### config.mk
export PLATFORM = asap7
export DESIGN_NAME = fetch_control
export DESIGN_NICKNAME = d
export VERILOG_FILES = /design/src/rtl/fetch_ctrl_pkg.sv /design/src/rtl/fetch_control_sat_counter.sv /design/src/rtl/fetch_control.sv
export SDC_FILE = /design/constraint.sdc
export NUM_CORES = 1
export LEC_CHECK = 0
export BUFFER_PORTS_ARGS = -buffer_cell BUFx2_ASAP7_75t_R
export CORE_ASPECT_RATIO = 2
export CORE_MARGIN = 3
export CORE_UTILIZATION = 49
export CORNER = TC
export DETAILED_ROUTE_END_ITERATION = 16
export HOLD_SLACK_MARGIN = 5.0
export PLACE_DENSITY = 0.92
export SLEW_MARGIN = 20
export SYNTH_ARGS = -nofsm -noshare
export SYNTH_HDL_FRONTEND = slang
export SYNTH_SLANG_ARGS = --single-unit
### constraint.sdc
# times in ps, capacitances in fF
create_clock -name clk -period 664 [get_ports clk]
set_input_delay 166 -clock clk [delete_from_list [all_inputs] [get_ports clk]]
set_output_delay 166 -clock clk [all_outputs]
set_load 0.5 [all_outputs]
### src/rtl/fetch_ctrl_pkg.sv
// Shared types and constants for the instruction-fetch controller.
package fetch_ctrl_pkg;

  // Width of the post-redirect bubble counter (covers FLUSH_DEPTH 1..7).
  localparam int FLUSH_CNT_W = 3;

  // Default number of IF/ID bubbles inserted after a redirect.
  localparam int DEFAULT_FLUSH_DEPTH = 1;

  typedef enum logic [2:0] {
    BOOT     = 3'd0,
    RUN      = 3'd1,
    STALL    = 3'd2,
    REDIRECT = 3'd3,
    HALT     = 3'd4
  } state_t;

endpackage

### src/rtl/fetch_control_sat_counter.sv
// Saturating up-counter used for the fetch performance counters.
// Sticks at all-ones once reached and never wraps.
module sat_counter #(
  parameter int W = 32
) (
  input  logic         clk,
  input  logic         reset,
  input  logic         inc,
  output logic [W-1:0] count
);

  // Count up on inc, holding at all-ones; synchronous clear.
  always_ff @(posedge clk) begin
    if (reset) begin
      count <= '0;
    end else if (inc && (count != {W{1'b1}})) begin
      count <= count + W'(1);
    end
  end

endmodule

### src/rtl/fetch_control.sv
// Instruction-fetch sequencer: PC write enable, next-PC select and IF/ID
// control, arbitrating halt > redirect > hazard stall.
//
// Request semantics: branch_taken, hazard_stall and halt_req are level
// requests sampled every cycle; a request is acted on in the same cycle it
// is seen (outputs are Mealy), and there is no acknowledge back to the
// requester -- the enables/flush driven here are the acknowledgement.
module fetch_control
  import fetch_ctrl_pkg::*;
#(
  parameter int FLUSH_DEPTH = DEFAULT_FLUSH_DEPTH,
  parameter int CNT_W       = 32
) (
  input  logic             clk,
  input  logic             reset,
  input  logic [63:0]      PC_plus4,
  input  logic [63:0]      branch_target,
  input  logic             branch_taken,
  input  logic             hazard_stall,
  input  logic             halt_req,
  output logic [63:0]      next_PC,
  output logic             PC_enable,
  output logic             ifid_enable,
  output logic             ifid_flush,
  output logic             fetch_valid,
  output logic             halted,
  output logic [CNT_W-1:0] stall_cycles,
  output logic [CNT_W-1:0] redirect_count,
  output state_t           fsm_state
);

  localparam logic [FLUSH_CNT_W-1:0] FLUSH_LOAD = FLUSH_CNT_W'(FLUSH_DEPTH - 1);
  localparam state_t REDIRECT_NEXT = (FLUSH_DEPTH > 1) ? REDIRECT : RUN;

  state_t                 state;
  state_t                 state_nxt;
  logic [FLUSH_CNT_W-1:0] flush_cnt;
  logic [FLUSH_CNT_W-1:0] flush_nxt;
  logic                   stall_inc;
  logic                   redirect_inc;

  assign fsm_state = state;

  // Next-state, bubble counter and Mealy outputs from state plus requests.
  always_comb begin
    next_PC      = PC_plus4;
    PC_enable    = 1'b0;
    ifid_enable  = 1'b0;
    ifid_flush   = 1'b1;
    fetch_valid  = 1'b0;
    halted       = 1'b0;
    state_nxt    = state;
    flush_nxt    = flush_cnt;
    stall_inc    = 1'b0;
    redirect_inc = 1'b0;

    if (!reset) begin
      case (state)
        BOOT: begin
          state_nxt = RUN;
        end
        HALT: begin
          halted = 1'b1;
        end
        default: begin
          if (halt_req) begin
            halted    = 1'b1;
            state_nxt = HALT;
          end else if (branch_taken) begin
            // Redirect accepted: also restarts an in-progress flush window.
            next_PC      = branch_target;
            PC_enable    = 1'b1;
            ifid_enable  = 1'b1;
            redirect_inc = 1'b1;
            flush_nxt    = FLUSH_LOAD;
            state_nxt    = REDIRECT_NEXT;
          end else if (state == REDIRECT) begin
            // Decode holds bubbles here, so hazard_stall is not considered.
            PC_enable   = 1'b1;
            ifid_enable = 1'b1;
            if (flush_cnt <= FLUSH_CNT_W'(1)) begin
              flush_nxt = '0;
              state_nxt = RUN;
            end else begin
              flush_nxt = flush_cnt - FLUSH_CNT_W'(1);
            end
          end else if (hazard_stall) begin
            ifid_flush  = 1'b0;
            fetch_valid = 1'b1;
            stall_inc   = 1'b1;
            state_nxt   = STALL;
          end else begin
            PC_enable   = 1'b1;
            ifid_enable = 1'b1;
            ifid_flush  = 1'b0;
            fetch_valid = 1'b1;
            state_nxt   = RUN;
          end
        end
      endcase
    end
  end

  // State and bubble counter registers with synchronous reset.
  always_ff @(posedge clk) begin
    if (reset) begin
      state     <= BOOT;
      flush_cnt <= '0;
    end else begin
      state     <= state_nxt;
      flush_cnt <= flush_nxt;
    end
  end

  sat_counter #(.W(CNT_W)) u_stall_cnt (
    .clk   (clk),
    .reset (reset),
    .inc   (stall_inc),
    .count (stall_cycles)
  );

  sat_counter #(.W(CNT_W)) u_redirect_cnt (
    .clk   (clk),
    .reset (reset),
    .inc   (redirect_inc),
    .count (redirect_count)
  );

endmodule

### After elaboration in Yosys (flattened, before gate mapping)

Cells that the tools add are included.

| storage, ports and cells | value |
|---|---|
| bits of input ports | 133 |
| memories | 0 |
| RAM bits | 0 |
| latch bits | 0 |
| bits in read-only memories | 0 |
| word-level logic and storage cells | 65 |
| register bits after elaboration | 70 |

| operators by class | value |
|---|---|
| bitwise operators | 3 |
| reductions and logical operators | 7 |
| multipliers | 0 |
| eq/ne operators | 5 |
| div/mod/pow operators | 0 |
| $add $sub $neg | 3 |
| order comparisons | 1 |
| multiplexer cells | 42 |
| shift-type cells | 0 |

Operators by type and width:

| cell | count |
|---|---|
| two-way mux 64 bit | 4 |
| adder 32 x 1 -> 32 bit, second input constant | 2 |
| != test 32 bit, second input constant | 2 |
| two-way mux 1 bit | 28 |
| two-way mux 3 bit | 7 |
| case mux 3 bit (2 select lines) | 1 |
| != test 5 x 3 -> 1 bit, second input constant | 1 |
| equality test 3 x 2 -> 1 bit, second input constant | 1 |
| equality test 3 bit, second input constant | 1 |
| less-or-equal comparator 3 x 1 -> 1 bit, second input constant | 1 |
| zero test 3 bit | 1 |
| inverter 1 bit | 3 |
| AND reduction 3 bit | 1 |
| subtractor 3 x 1 -> 3 bit, second input constant | 1 |
| logical AND 1 bit | 2 |
| two-way mux 2 bit | 1 |
| case mux 1 bit (2 select lines) | 1 |
| AND reduction 2 bit | 1 |
| nonzero test 2 bit | 1 |
| OR reduction 2 bit | 1 |

### Logic depth before layout (Yosys ltp)

Gate-level depths: netlist (run 1).

| depth | value |
|---|---|
| word-level depth | 7 |
| gate-level depth with buffers | 8 |
| mapped depth without buffers | 6 |

### Modules after synthesis

A second synthesis (run 1) with hierarchy kept.

| unflattened totals | value |
|---|---|
| cell total of the unflattened synthesis | 595 |
| area total of the unflattened synthesis | 71.981 µm² |

By module, submodules not included:

| module | cells each | seq. area each (µm²) | instances | area each (µm²) |
|---|---|---|---|---|
| sat_counter at u_stall_cnt | 203 | 9.331 | 1 | 25.646 |
| sat_counter at u_redirect_cnt | 198 | 9.331 | 1 | 25.019 |
| fetch_control | 194 | 1.750 | 1 | 21.316 |

### Worst setup path before layout (run 1)

OpenSTA, ideal clock, no wires.

| timing | value |
|---|---|
| path kind | input to output |
| start point | input reset |
| end point | output next_PC[13] |
| stages on the path | 7 |
| data required time | 498.0 ps |
| setup slack | 113.0 ps |
| arrival time | 385.0 ps |
| path through | BUFx2 -> AOI211x1 -> NAND2x1 -> BUFx2 -> BUFx2 -> BUFx2 -> AO21x1 |

| between the ends | value |
|---|---|
| word-level cells in the longest chain between the ends | 1 |

RTL lines:

| element | RTL line | source |
|---|---|---|
| from (decl) | fetch_control.sv:15 | `input logic reset,` |
| two-way mux 64 bit | fetch_control.sv:57 | `if (!reset) begin` |
| to (decl) | fetch_control.sv:21 | `output logic [63:0] next_PC,` |

Every way passes these cells.

### Worst setup path in the final report (run 1)

| timing | value |
|---|---|
| start point | input branch_taken |
| end point | output next_PC[53] |

| between the ends | value |
|---|---|
| word-level cells in the longest chain between the ends | 4 |

RTL lines:

| element | RTL line | source |
|---|---|---|
| from (decl) | fetch_control.sv:18 | `input logic branch_taken,` |
| two-way mux 64 bit | fetch_control.sv:69 | `end else if (branch_taken) begin` |
| two-way mux 64 bit | fetch_control.sv:66 | `if (halt_req) begin` |
| two-way mux 64 bit | fetch_control.sv:58 | `case (state)` |
| two-way mux 64 bit | fetch_control.sv:57 |  |

Every way passes these cells.

==> impl_metrics.toml, run 1 <==
[global_route]
grt_max_degree = 78
grt_pass1_wl_um = 3670
global_route.overflow_total = 0
grt_usage = 0.0918
grt_pass1_vias = 6147

[detailed_routing]
viasPerCell = 6.86
top_layer_used = "M5"
dr_wl_m3_um = 1180
wl_per_cell_um = 2.69
routed_wl_um = 2610
ant_nets = 0
dr_wl_m4_um = 412
drt_first_pass_iters = 4
wl_m2_um = 766
drc = 0
via_count = 6652
drtIter0Drc = 160

[power]
clockPowerShare = 0.398
p_sw_mw = 0.0697
leakagePower_nw = 86.7
combPwrFrac = 0.161
netSwitchingFraction = 0.245
seqPwrFrac = 0.442
peakVddDrop_v = 0.00148
p_int_mw = 0.214
cellPowerDensity_nw_per_um2 = 3130

[floorplanning]
coreArea_um2 = 134
ioPinCount = 269
start_util = 0.505
die_x_um = 14.3
die_h_um = 22.6
rows = 60
die-area_um2 = 323

[place]
dp_slack_ps = 131
hpwl_um = 2220
gp_congestion = 0.569
portBuffers = 268
dp_cells = 954

[worst_setup_path]
critPathSlowestCell = "BUFx3"
timing.rr.end = "u_redirect_cnt.count[11]$_SDFFE_PP0P_"
crit_chain = "BUFx2, BUFx3, AND3x1, AO21x1, BUFx2"
slowest_delay_ps = 80
r2r-start = "u_redirect_cnt.count[25]$_SDFFE_PP0P_"
critPathArrivalTime_ps = 379
r2r_cells = 6
worstSetupPathType = "in2out"
cp_max_fo = 62
startpoint = "branch_taken"
cpMostUsedCell = "BUFx2"
reg2reg_slack_ps = 268
start_kind = "input port"
required_ps = 498
worst_setup_path_end_kind = "primary output"

[clock_network]
cts_buffers = 9
path_clk_slew_ps = 24
ctsResizeCount = 0
tritoncts = "done"
cts_setup_buffers = 0
clock_path_buffers = 2
ctsHoldBuffers = 0
cts_sinks = 70
clk_latency_ps = 65
root_buffer = "BUFx4"
htreeDepth = 3

[hold_path]
min_to = "u_stall_cnt.count[31]$_SDFFE_PP0P_"
hold_depth = 1
min_path_type = "reg2reg"
min_from = "u_stall_cnt.count[31]$_SDFFE_PP0P_"

[timing]
fin_crit_ps = 545
timing.final.hold_violations = 0
fin_worst_skew_ps = 5.20
period_share = 0.821
relSlewSlack = 0.432
slew_violations = 0
timing.fmax_mhz = 1830
tns_ps = 0
layout_setup_ws_ps = 119
tightest_slew_ps = 182
setup_violations = 0
rsz0062_at_grt = "false"

[synth]
synthCells = 598
synth_area_um2 = 67.6
synth-seq-cells = 70
seq_area_frac_synth = 0.302
synth_fp_nets = 731
avgSynthCellArea_um2 = 0.113
yosysUniqueCellTypes = 31
yosys_warnings = 1

[cells_and_area]
fin_nets = 978
final_cell_mix = "BUFx2, AND3x1, INVx1, AO21x1, DFFHQNx1"
n_antenna_cell = 0
drive_gt1_frac = 0.440
fin_cells = 970
area.growth.synth_to_final_pct = 34.2
layout_commonest_cell = "BUFx2"

[outcome]
status = "complete, no violations"

[job]
cap_violations = 0
## power by group through the flow
stage / clock (mW) / combinational [mW] / sequential, mW
floorplan: 0 / 0.0210 / 0.130
global placement: 0 / 0.0458 / 0.131
detailed placement: 0 / 0.0460 / 0.131
CTS: 0.114 / 0.0461 / 0.126
global route: 0.118 / 0.0479 / 0.126
finish: 0.113 / 0.0457 / 0.126
## registers in the layout, indices dropped and copies added, names as in the netlist
register	flops
flush_cnt	3
fsm_state	3
u_redirect_cnt.count	32
u_stall_cnt.count	32
## routing by layer
metal | track usage | vias up
M2 | 0.149 | 3383
M5 | 0.0531 | 0
M7 | 0 | -
M3 | 0.181 | 551
M4 | 0.0701 | 164
M1 | - | 2554
M6 | 0 | 0
## critical path: cells and delay by family
family                 cells  cell delay (ps)
buffers and inverters      3              129
AND/OR/NAND/NOR            1               50
AO/OA/AOI/OAI              1               19
## layout make-up
cell class | instances | area (um^2)
Multi-Input combinational cell | 409 | 40.8
Sequential cell | 70 | 20.4
Clock buffer | 12 | 2.00
Tap cell | 120 | 3.50
Timing Repair Buffer | 274 | 20.1
Inverter | 81 | 3.56
Clock inverter | 4 | 0.365
Fill cell | 772 | 43.1
## worst max path at each step
| stage | endpoint | slack (ps) | cells past startpoint |
|---|---|---|---|
| 2_1_floorplan | next_PC[13] | 113 | 7 |
| 3_3_place_gp | next_PC[53] | 128 | 5 |
| 3_5_place_dp | next_PC[53] | 131 | 5 |
| 4_1_cts | next_PC[53] | 130 | 5 |
| 5_1_grt | next_PC[53] | 117 | 5 |
| 6_report | next_PC[53] | 119 | 5 |
## cell families after synthesis
family          share of synthesized area
simple gates                        0.375
xor+xnor                           0.0673
flops                               0.302
compound gates                      0.161
buf+inv                            0.0947
## metrics by stage
step / total power [mW] / utilization / hold WS [ps] / cell area [um^2]
finish: 0.284 / 0.678 / 56.8 / 90.7
floorplan: 0.151 / - / 53.1 / 67.6
global route: 0.291 / 0.678 / 59.3 / 90.7
detailed placement: 0.177 / 0.660 / 56.4 / 88.3
CTS: 0.285 / 0.678 / 56.2 / 90.7
global placement: 0.177 / 0.660 / 57.1 / 88.3
## cells in the mapped netlist, drive strengths merged
| master | number | area [um^2] |
|---|---|---|
| NOR3 | 6 | 0.962 |
| INV | 81 | 3.56 |
| AND3 | 99 | 8.66 |
| AO21 | 76 | 6.65 |
| OR2 | 8 | 0.700 |
| AND2 | 33 | 2.89 |
| OA21 | 4 | 0.408 |
| NAND2 | 17 | 1.55 |
| XNOR2 | 28 | 4.55 |
| NOR2 | 14 | 1.22 |
| OA22 | 1 | 0.146 |
| OAI21 | 9 | 1.05 |
| DFFHQN | 70 | 20.4 |
| AO211 | 1 | 0.233 |
| AOI21 | 7 | 0.816 |
| AOI211 | 4 | 0.700 |
| OAI22 | 1 | 0.146 |
| AND4 | 5 | 0.510 |
| OR5 | 12 | 1.41 |
| BUF | 38 | 2.84 |
| OR4 | 37 | 3.82 |
| OR3 | 40 | 3.51 |
| OA211 | 6 | 0.700 |
| AND5 | 1 | 0.117 |
Power figures use the tool's default switching activity.
==> inputs of run 2 (changes only) <==
--- a/config.mk
+++ b/config.mk
@@ -8,11 +8,11 @@
 export BUFFER_PORTS_ARGS = -buffer_cell BUFx2_ASAP7_75t_R
 export CORE_ASPECT_RATIO = 2
 export CORE_MARGIN = 3
-export CORE_UTILIZATION = 49
+export CORE_UTILIZATION = 43
 export CORNER = TC
 export DETAILED_ROUTE_END_ITERATION = 16
 export HOLD_SLACK_MARGIN = 5.0
-export PLACE_DENSITY = 0.92
+export PLACE_DENSITY = 0.86
 export SLEW_MARGIN = 20
 export SYNTH_ARGS = -nofsm -noshare
 export SYNTH_HDL_FRONTEND = slang
==> constraint.sdc (replaced) <==
# times in ps, capacitances in fF
create_clock -name clk -period 500 [get_ports clk]
set_input_delay 125 -clock clk [delete_from_list [all_inputs] [get_ports clk]]
set_output_delay 125 -clock clk [all_outputs]
set_load 0.5 [all_outputs]
==> run 2 against run 1 <==
  * Hold slack worse by 0.15 ps
  * Sequential power is 34% higher
  * Via count is 1.8% lower
  * Clock-buffer cell count is 1 higher
  * Wire length is 3.1% lower
  * Power is 31% higher
  * Clock power is 27% higher
  * First-iteration DRC count is 16% lower
  * Non-clock buffer count is 1 higher
  * Combinational power is 32% higher
  * Clock skew is 1.0 ps lower
==> impl_metrics.toml, run 2 (synthesis gave the netlist of run 1 again) <==
[outcome]
status = "complete, no violations"

[detailed_routing]
viasPerCell = 6.68
dr_wl_m3_um = 1040
wl_per_cell_um = 2.59
drt_first_pass_iters = 3
wl_m2_um = 824
via_count = 6531
drc = 0
routed_wl_um = 2530
drtIter0Drc = 135
ant_nets = 0
dr_wl_m4_um = 425

[cells_and_area]
fillCellCount = 844
n_antenna_cell = 0
fin_cells = 977
fin_nets = 979
layout_commonest_cell = "BUFx2"
area.growth.synth_to_final_pct = 34.8
multi_input_comb_area_um2 = 40.8
drive_gt1_frac = 0.439
final_cell_mix = "BUFx2, AND3x1, INVx1, AO21x1, DFFHQNx1"
reg_top3 = "u_redirect_cnt.count: 32 flops, u_stall_cnt.count: 32 flops"
regArea_um2 = 20.4

[floorplanning]
ioPinCount = 269
coreArea_um2 = 152
start_util = 0.444
die-area_um2 = 353
rows = 64
die_x_um = 14.9
die_h_um = 23.7

[clock_network]
clk_latency_ps = 65
tritoncts = "done"
ctsHoldBuffers = 0
ctsResizeCount = 0
clock_path_buffers = 2
htreeDepth = 3
cts_buffers = 9
cts_setup_buffers = 0
root_buffer = "BUFx4"
cts_sinks = 70
path_clk_slew_ps = 14

[worst_setup_path]
r2r_cells = 7
r2r-start = "u_redirect_cnt.count[17]$_SDFFE_PP0P_"
crit_family = "flip-flops"
critPathArrivalTime_ps = 337
slowest_delay_ps = 78
start_kind = "flip-flop"
crit_chain = "AOI211x1, NAND2x1, BUFx10, AO21x1, BUFx2"
critPathSlowestCell = "DFFHQNx1"
timing.rr.end = "u_redirect_cnt.count[18]$_SDFFE_PP0P_"
cp_max_fo = 34
cp.buffers_inverters = 2
worstSetupPathType = "reg2out"
reg2reg_slack_ps = 110
worst_setup_path_end_kind = "primary output"
required_ps = 375

[place]
gp_congestion = 0.596
dp_cells = 963
portBuffers = 268
hpwl_um = 2140

[timing]
slew_violations = 0
setup_violations = 0
rsz0062_at_grt = "false"
fin_worst_skew_ps = 4.16
timing.fmax_mhz = 2160
timing.final.hold_violations = 0
tns_ps = 0
period_share = 0.925
fin_crit_ps = 462
tightest_slew_ps = 139
relSlewSlack = 0.567

[power]
leakagePower_nw = 87.4
power_mw = 0.373
cellPowerDensity_nw_per_um2 = 4100
combPwrFrac = 0.162
p_int_mw = 0.286
netSwitchingFraction = 0.233
seqPwrFrac = 0.453
clockPowerShare = 0.385
p_sw_mw = 0.0870
peakVddDrop_v = 0.00154

[global_route]
grt_pass1_vias = 6001
grt_usage = 0.0821
grt_pass1_wl_um = 3630
global_route.overflow_total = 0
grt_max_degree = 70

[job]
cap_violations = 0

[hold_path]
min_path_type = "reg2reg"
min_from = "u_stall_cnt.count[31]$_SDFFE_PP0P_"
hold_depth = 1
min_to = "u_stall_cnt.count[31]$_SDFFE_PP0P_"
-- run 2: stage by stage --
| step | worst slack, ps | hold WS [ps] | util | instance area [um^2] |
|---|---|---|---|---|
| after global placement | 56.3 | 57.6 | 0.584 | 88.9 |
| after detailed placement | 54.4 | 57.4 | 0.584 | 88.9 |
| final | 37.7 | 56.6 | 0.599 | 91.1 |
| after floorplan | 31.0 | 53.1 | - | 67.6 |
| after CTS | 37.4 | 57.4 | 0.599 | 91.1 |
| after global routing | 20.5 | 59.7 | 0.599 | 91.1 |
-- run 2: layout make-up --
cell class	instances	area share
clock buffer	13	0.0232
clock inverter	1	0.000800
inverter	81	0.0391
multi-input combinational	409	0.447
sequential	70	0.224
tap	128	0.0410
timing repair buffer	275	0.224
-- run 2: routing by layer --
layer	track usage	part of all wire	vias up
M3	0.147	0.41	495
M4	0.0614	0.17	132
M5	0.0460	0.092	2
M2	0.152	0.33	3345
M1	-	-	2555
M7	0	0	-
M6	0	0	2
-- run 2: how the worst max path moves through the flow --
stage,from,slack (ps),endpoint,cells past startpoint
global placement,halt_req,56,next_PC[7],6
floorplan,reset,31,next_PC[13],7
CTS,fsm_state[0]$_SDFFE_PP0P_,37,next_PC[7],5
finish,fsm_state[0]$_SDFFE_PP0P_,38,next_PC[7],5
global route,fsm_state[0]$_SDFFE_PP0P_,21,next_PC[6],5
detailed placement,halt_req,54,next_PC[7],6
-- run 2: power by group through the flow --
stage	Sequential (mW)	Clock (mW)	Combinational [mW]
4_1_cts	0.169	0.145	0.0613
2_1_floorplan	0.173	0	0.0279
5_1_grt	0.169	0.149	0.0640
3_5_place_dp	0.174	0	0.0612
3_3_place_gp	0.174	0	0.0609
6_report	0.169	0.144	0.0604
==> inputs of run 3 (changes only) <==
--- a/config.mk
+++ b/config.mk
@@ -6,7 +6,7 @@
 export NUM_CORES = 1
 export LEC_CHECK = 0
 export BUFFER_PORTS_ARGS = -buffer_cell BUFx2_ASAP7_75t_R
-export CORE_ASPECT_RATIO = 2
+export CORE_ASPECT_RATIO = 0.7
 export CORE_MARGIN = 3
 export CORE_UTILIZATION = 43
 export CORNER = TC
==> run 3 against run 2 <==
  * Clock power grew 7%
  * First-iteration DRC count decreased by 15%
  * Sequential power about the same
  * Hold slack worse by 0.99 ps
  * Combinational power barely moved
  * Wire length grew 0.99%
  * Power rose by 2.1%
  * Sequential share of layout area grew 0.29 points
  * Clock-buffer cell count unchanged
  * Cell area decreased by 1.3%
  * Critical path type unchanged
==> impl_metrics.toml, run 3 (synthesis gave the netlist of run 1 again) <==
[hold_path]
min_path_type = "reg2reg"
hold_depth = 1

[worst_setup_path]
worst_setup_path_end_kind = "primary output"
critPathArrivalTime_ps = 356
cp.depth = 5
crit_family = "flip-flops"
critPathSlowestCell = "DFFHQNx1"
r2r_cells = 7
reg2reg_slack_ps = 116
crit_chain = "AOI211x1, NAND2x1, BUFx10, AO21x1, BUFx2"
worstSetupPathType = "reg2out"
cp.buffers_inverters = 2
required_ps = 375
slowest_delay_ps = 83
start_kind = "flip-flop"
cp_max_fo = 55

[floorplanning]
rows = 37
die_x_um = 21.0
coreArea_um2 = 149
die-area_um2 = 346
start_util = 0.452
die_h_um = 16.5
ioPinCount = 269

[cells_and_area]
drive_gt1_frac = 0.441
layout_commonest_cell = "BUFx2"
reg_top3 = "u_redirect_cnt.count: 32 flops, u_stall_cnt.count: 32 flops"
fin_nets = 980
fin_util = 0.602
n_antenna_cell = 0
area.growth.synth_to_final_pct = 33.1
final_cell_mix = "BUFx2, AND3x1, INVx1, AO21x1, DFFHQNx1"

[clock_network]
ctsResizeCount = 0
clk_latency_ps = 65
path_clk_slew_ps = 24
cts_sinks = 70
htreeDepth = 3
clock_path_buffers = 2
root_buffer = "BUFx4"
ctsHoldBuffers = 0
cts_setup_buffers = 0
tritoncts = "done"
cts_buffers = 9

[timing]
fin_crit_ps = 481
timing.final.hold_violations = 0
tns_ps = 0
fin_worst_skew_ps = 5.43
period_share = 0.961
setup_violations = 0
slew_violations = 0
timing.fmax_mhz = 2080
rsz0062_at_grt = "false"
relSlewSlack = 0.561
tightest_slew_ps = 141

[power]
leakagePower_nw = 87.4
seqPwrFrac = 0.438
peakVddDrop_v = 0.00273
combPwrFrac = 0.158
p_int_mw = 0.288
power_mw = 0.381
p_sw_mw = 0.0928
clockPowerShare = 0.404
cellPowerDensity_nw_per_um2 = 4240
netSwitchingFraction = 0.243

[global_route]
grt_max_degree = 70
grt_usage = 0.0825
grt_pass1_wl_um = 3550
grt_pass1_vias = 5950
global_route.overflow_total = 0

[place]
gp_congestion = 0.569
hpwl_um = 2130
portBuffers = 268

[detailed_routing]
via_count = 6731
ant_nets = 0
wl_per_cell_um = 2.75
drt_first_pass_iters = 4
viasPerCell = 7.27
drc = 0
routed_wl_um = 2550
drtIter0Drc = 115

[job]
cap_violations = 0

[outcome]
status = "complete, no violations"
## run 3: routing by layer
metal,up-vias,GRT usage,wire length (um)
M7,-,0,0
M3,609,0.139,968
M2,3385,0.162,811
M6,6,0,0
M1,2560,-,-
M4,165,0.0642,486
M5,6,0.0449,284
## run 3: through the flow
stage          std cells  hold slack (ps)  cell area, um^2  worst slack [ps]
2_1_floorplan        598             53.1             67.6              31.0
5_1_grt              926             57.6             89.9              8.64
4_1_cts              926             56.0             89.9              31.3
3_5_place_dp         910             56.2             87.3              52.7
6_report             926             55.6             89.9              19.5
3_3_place_gp         910             55.4             87.3              58.0
## run 3: layout make-up
cell class              count  area, um^2
well taps                  74        2.16
repair buffers            276        20.4
fillers                   788        59.5
clock buffers              13        2.11
inverters                  81        3.56
flip-flops and latches     70        20.4
clock inverters             3       0.510
multi-input cells         409        40.8
## run 3: final timing paths
path,from,to
min,u_stall_cnt.count[31]$_SDFFE_PP0P_,u_stall_cnt.count[31]$_SDFFE_PP0P_
min reg2reg,u_stall_cnt.count[31]$_SDFFE_PP0P_,u_stall_cnt.count[31]$_SDFFE_PP0P_
max,fsm_state[0]$_SDFFE_PP0P_,next_PC[16]
max reg2reg,fsm_state[1]$_SDFFE_PP0P_,u_redirect_cnt.count[18]$_SDFFE_PP0P_
## run 3: worst register-to-register path, delay by kind of cell (launching register included)
family          cells  stage delay (ps)
compound gates      1               34
xor+xnor            1               32
buf+inv             1               41
flops               1               81
simple gates        4              186
## run 3: power by group through the flow
stage          Combinational (mW)  Sequential, mW  Clock [mW]
4_1_cts                    0.0610           0.167       0.154
5_1_grt                    0.0637           0.167       0.159
6_report                   0.0604           0.167       0.154
2_1_floorplan              0.0279           0.173           0
3_5_place_dp               0.0608           0.174           0
3_3_place_gp               0.0605           0.174           0
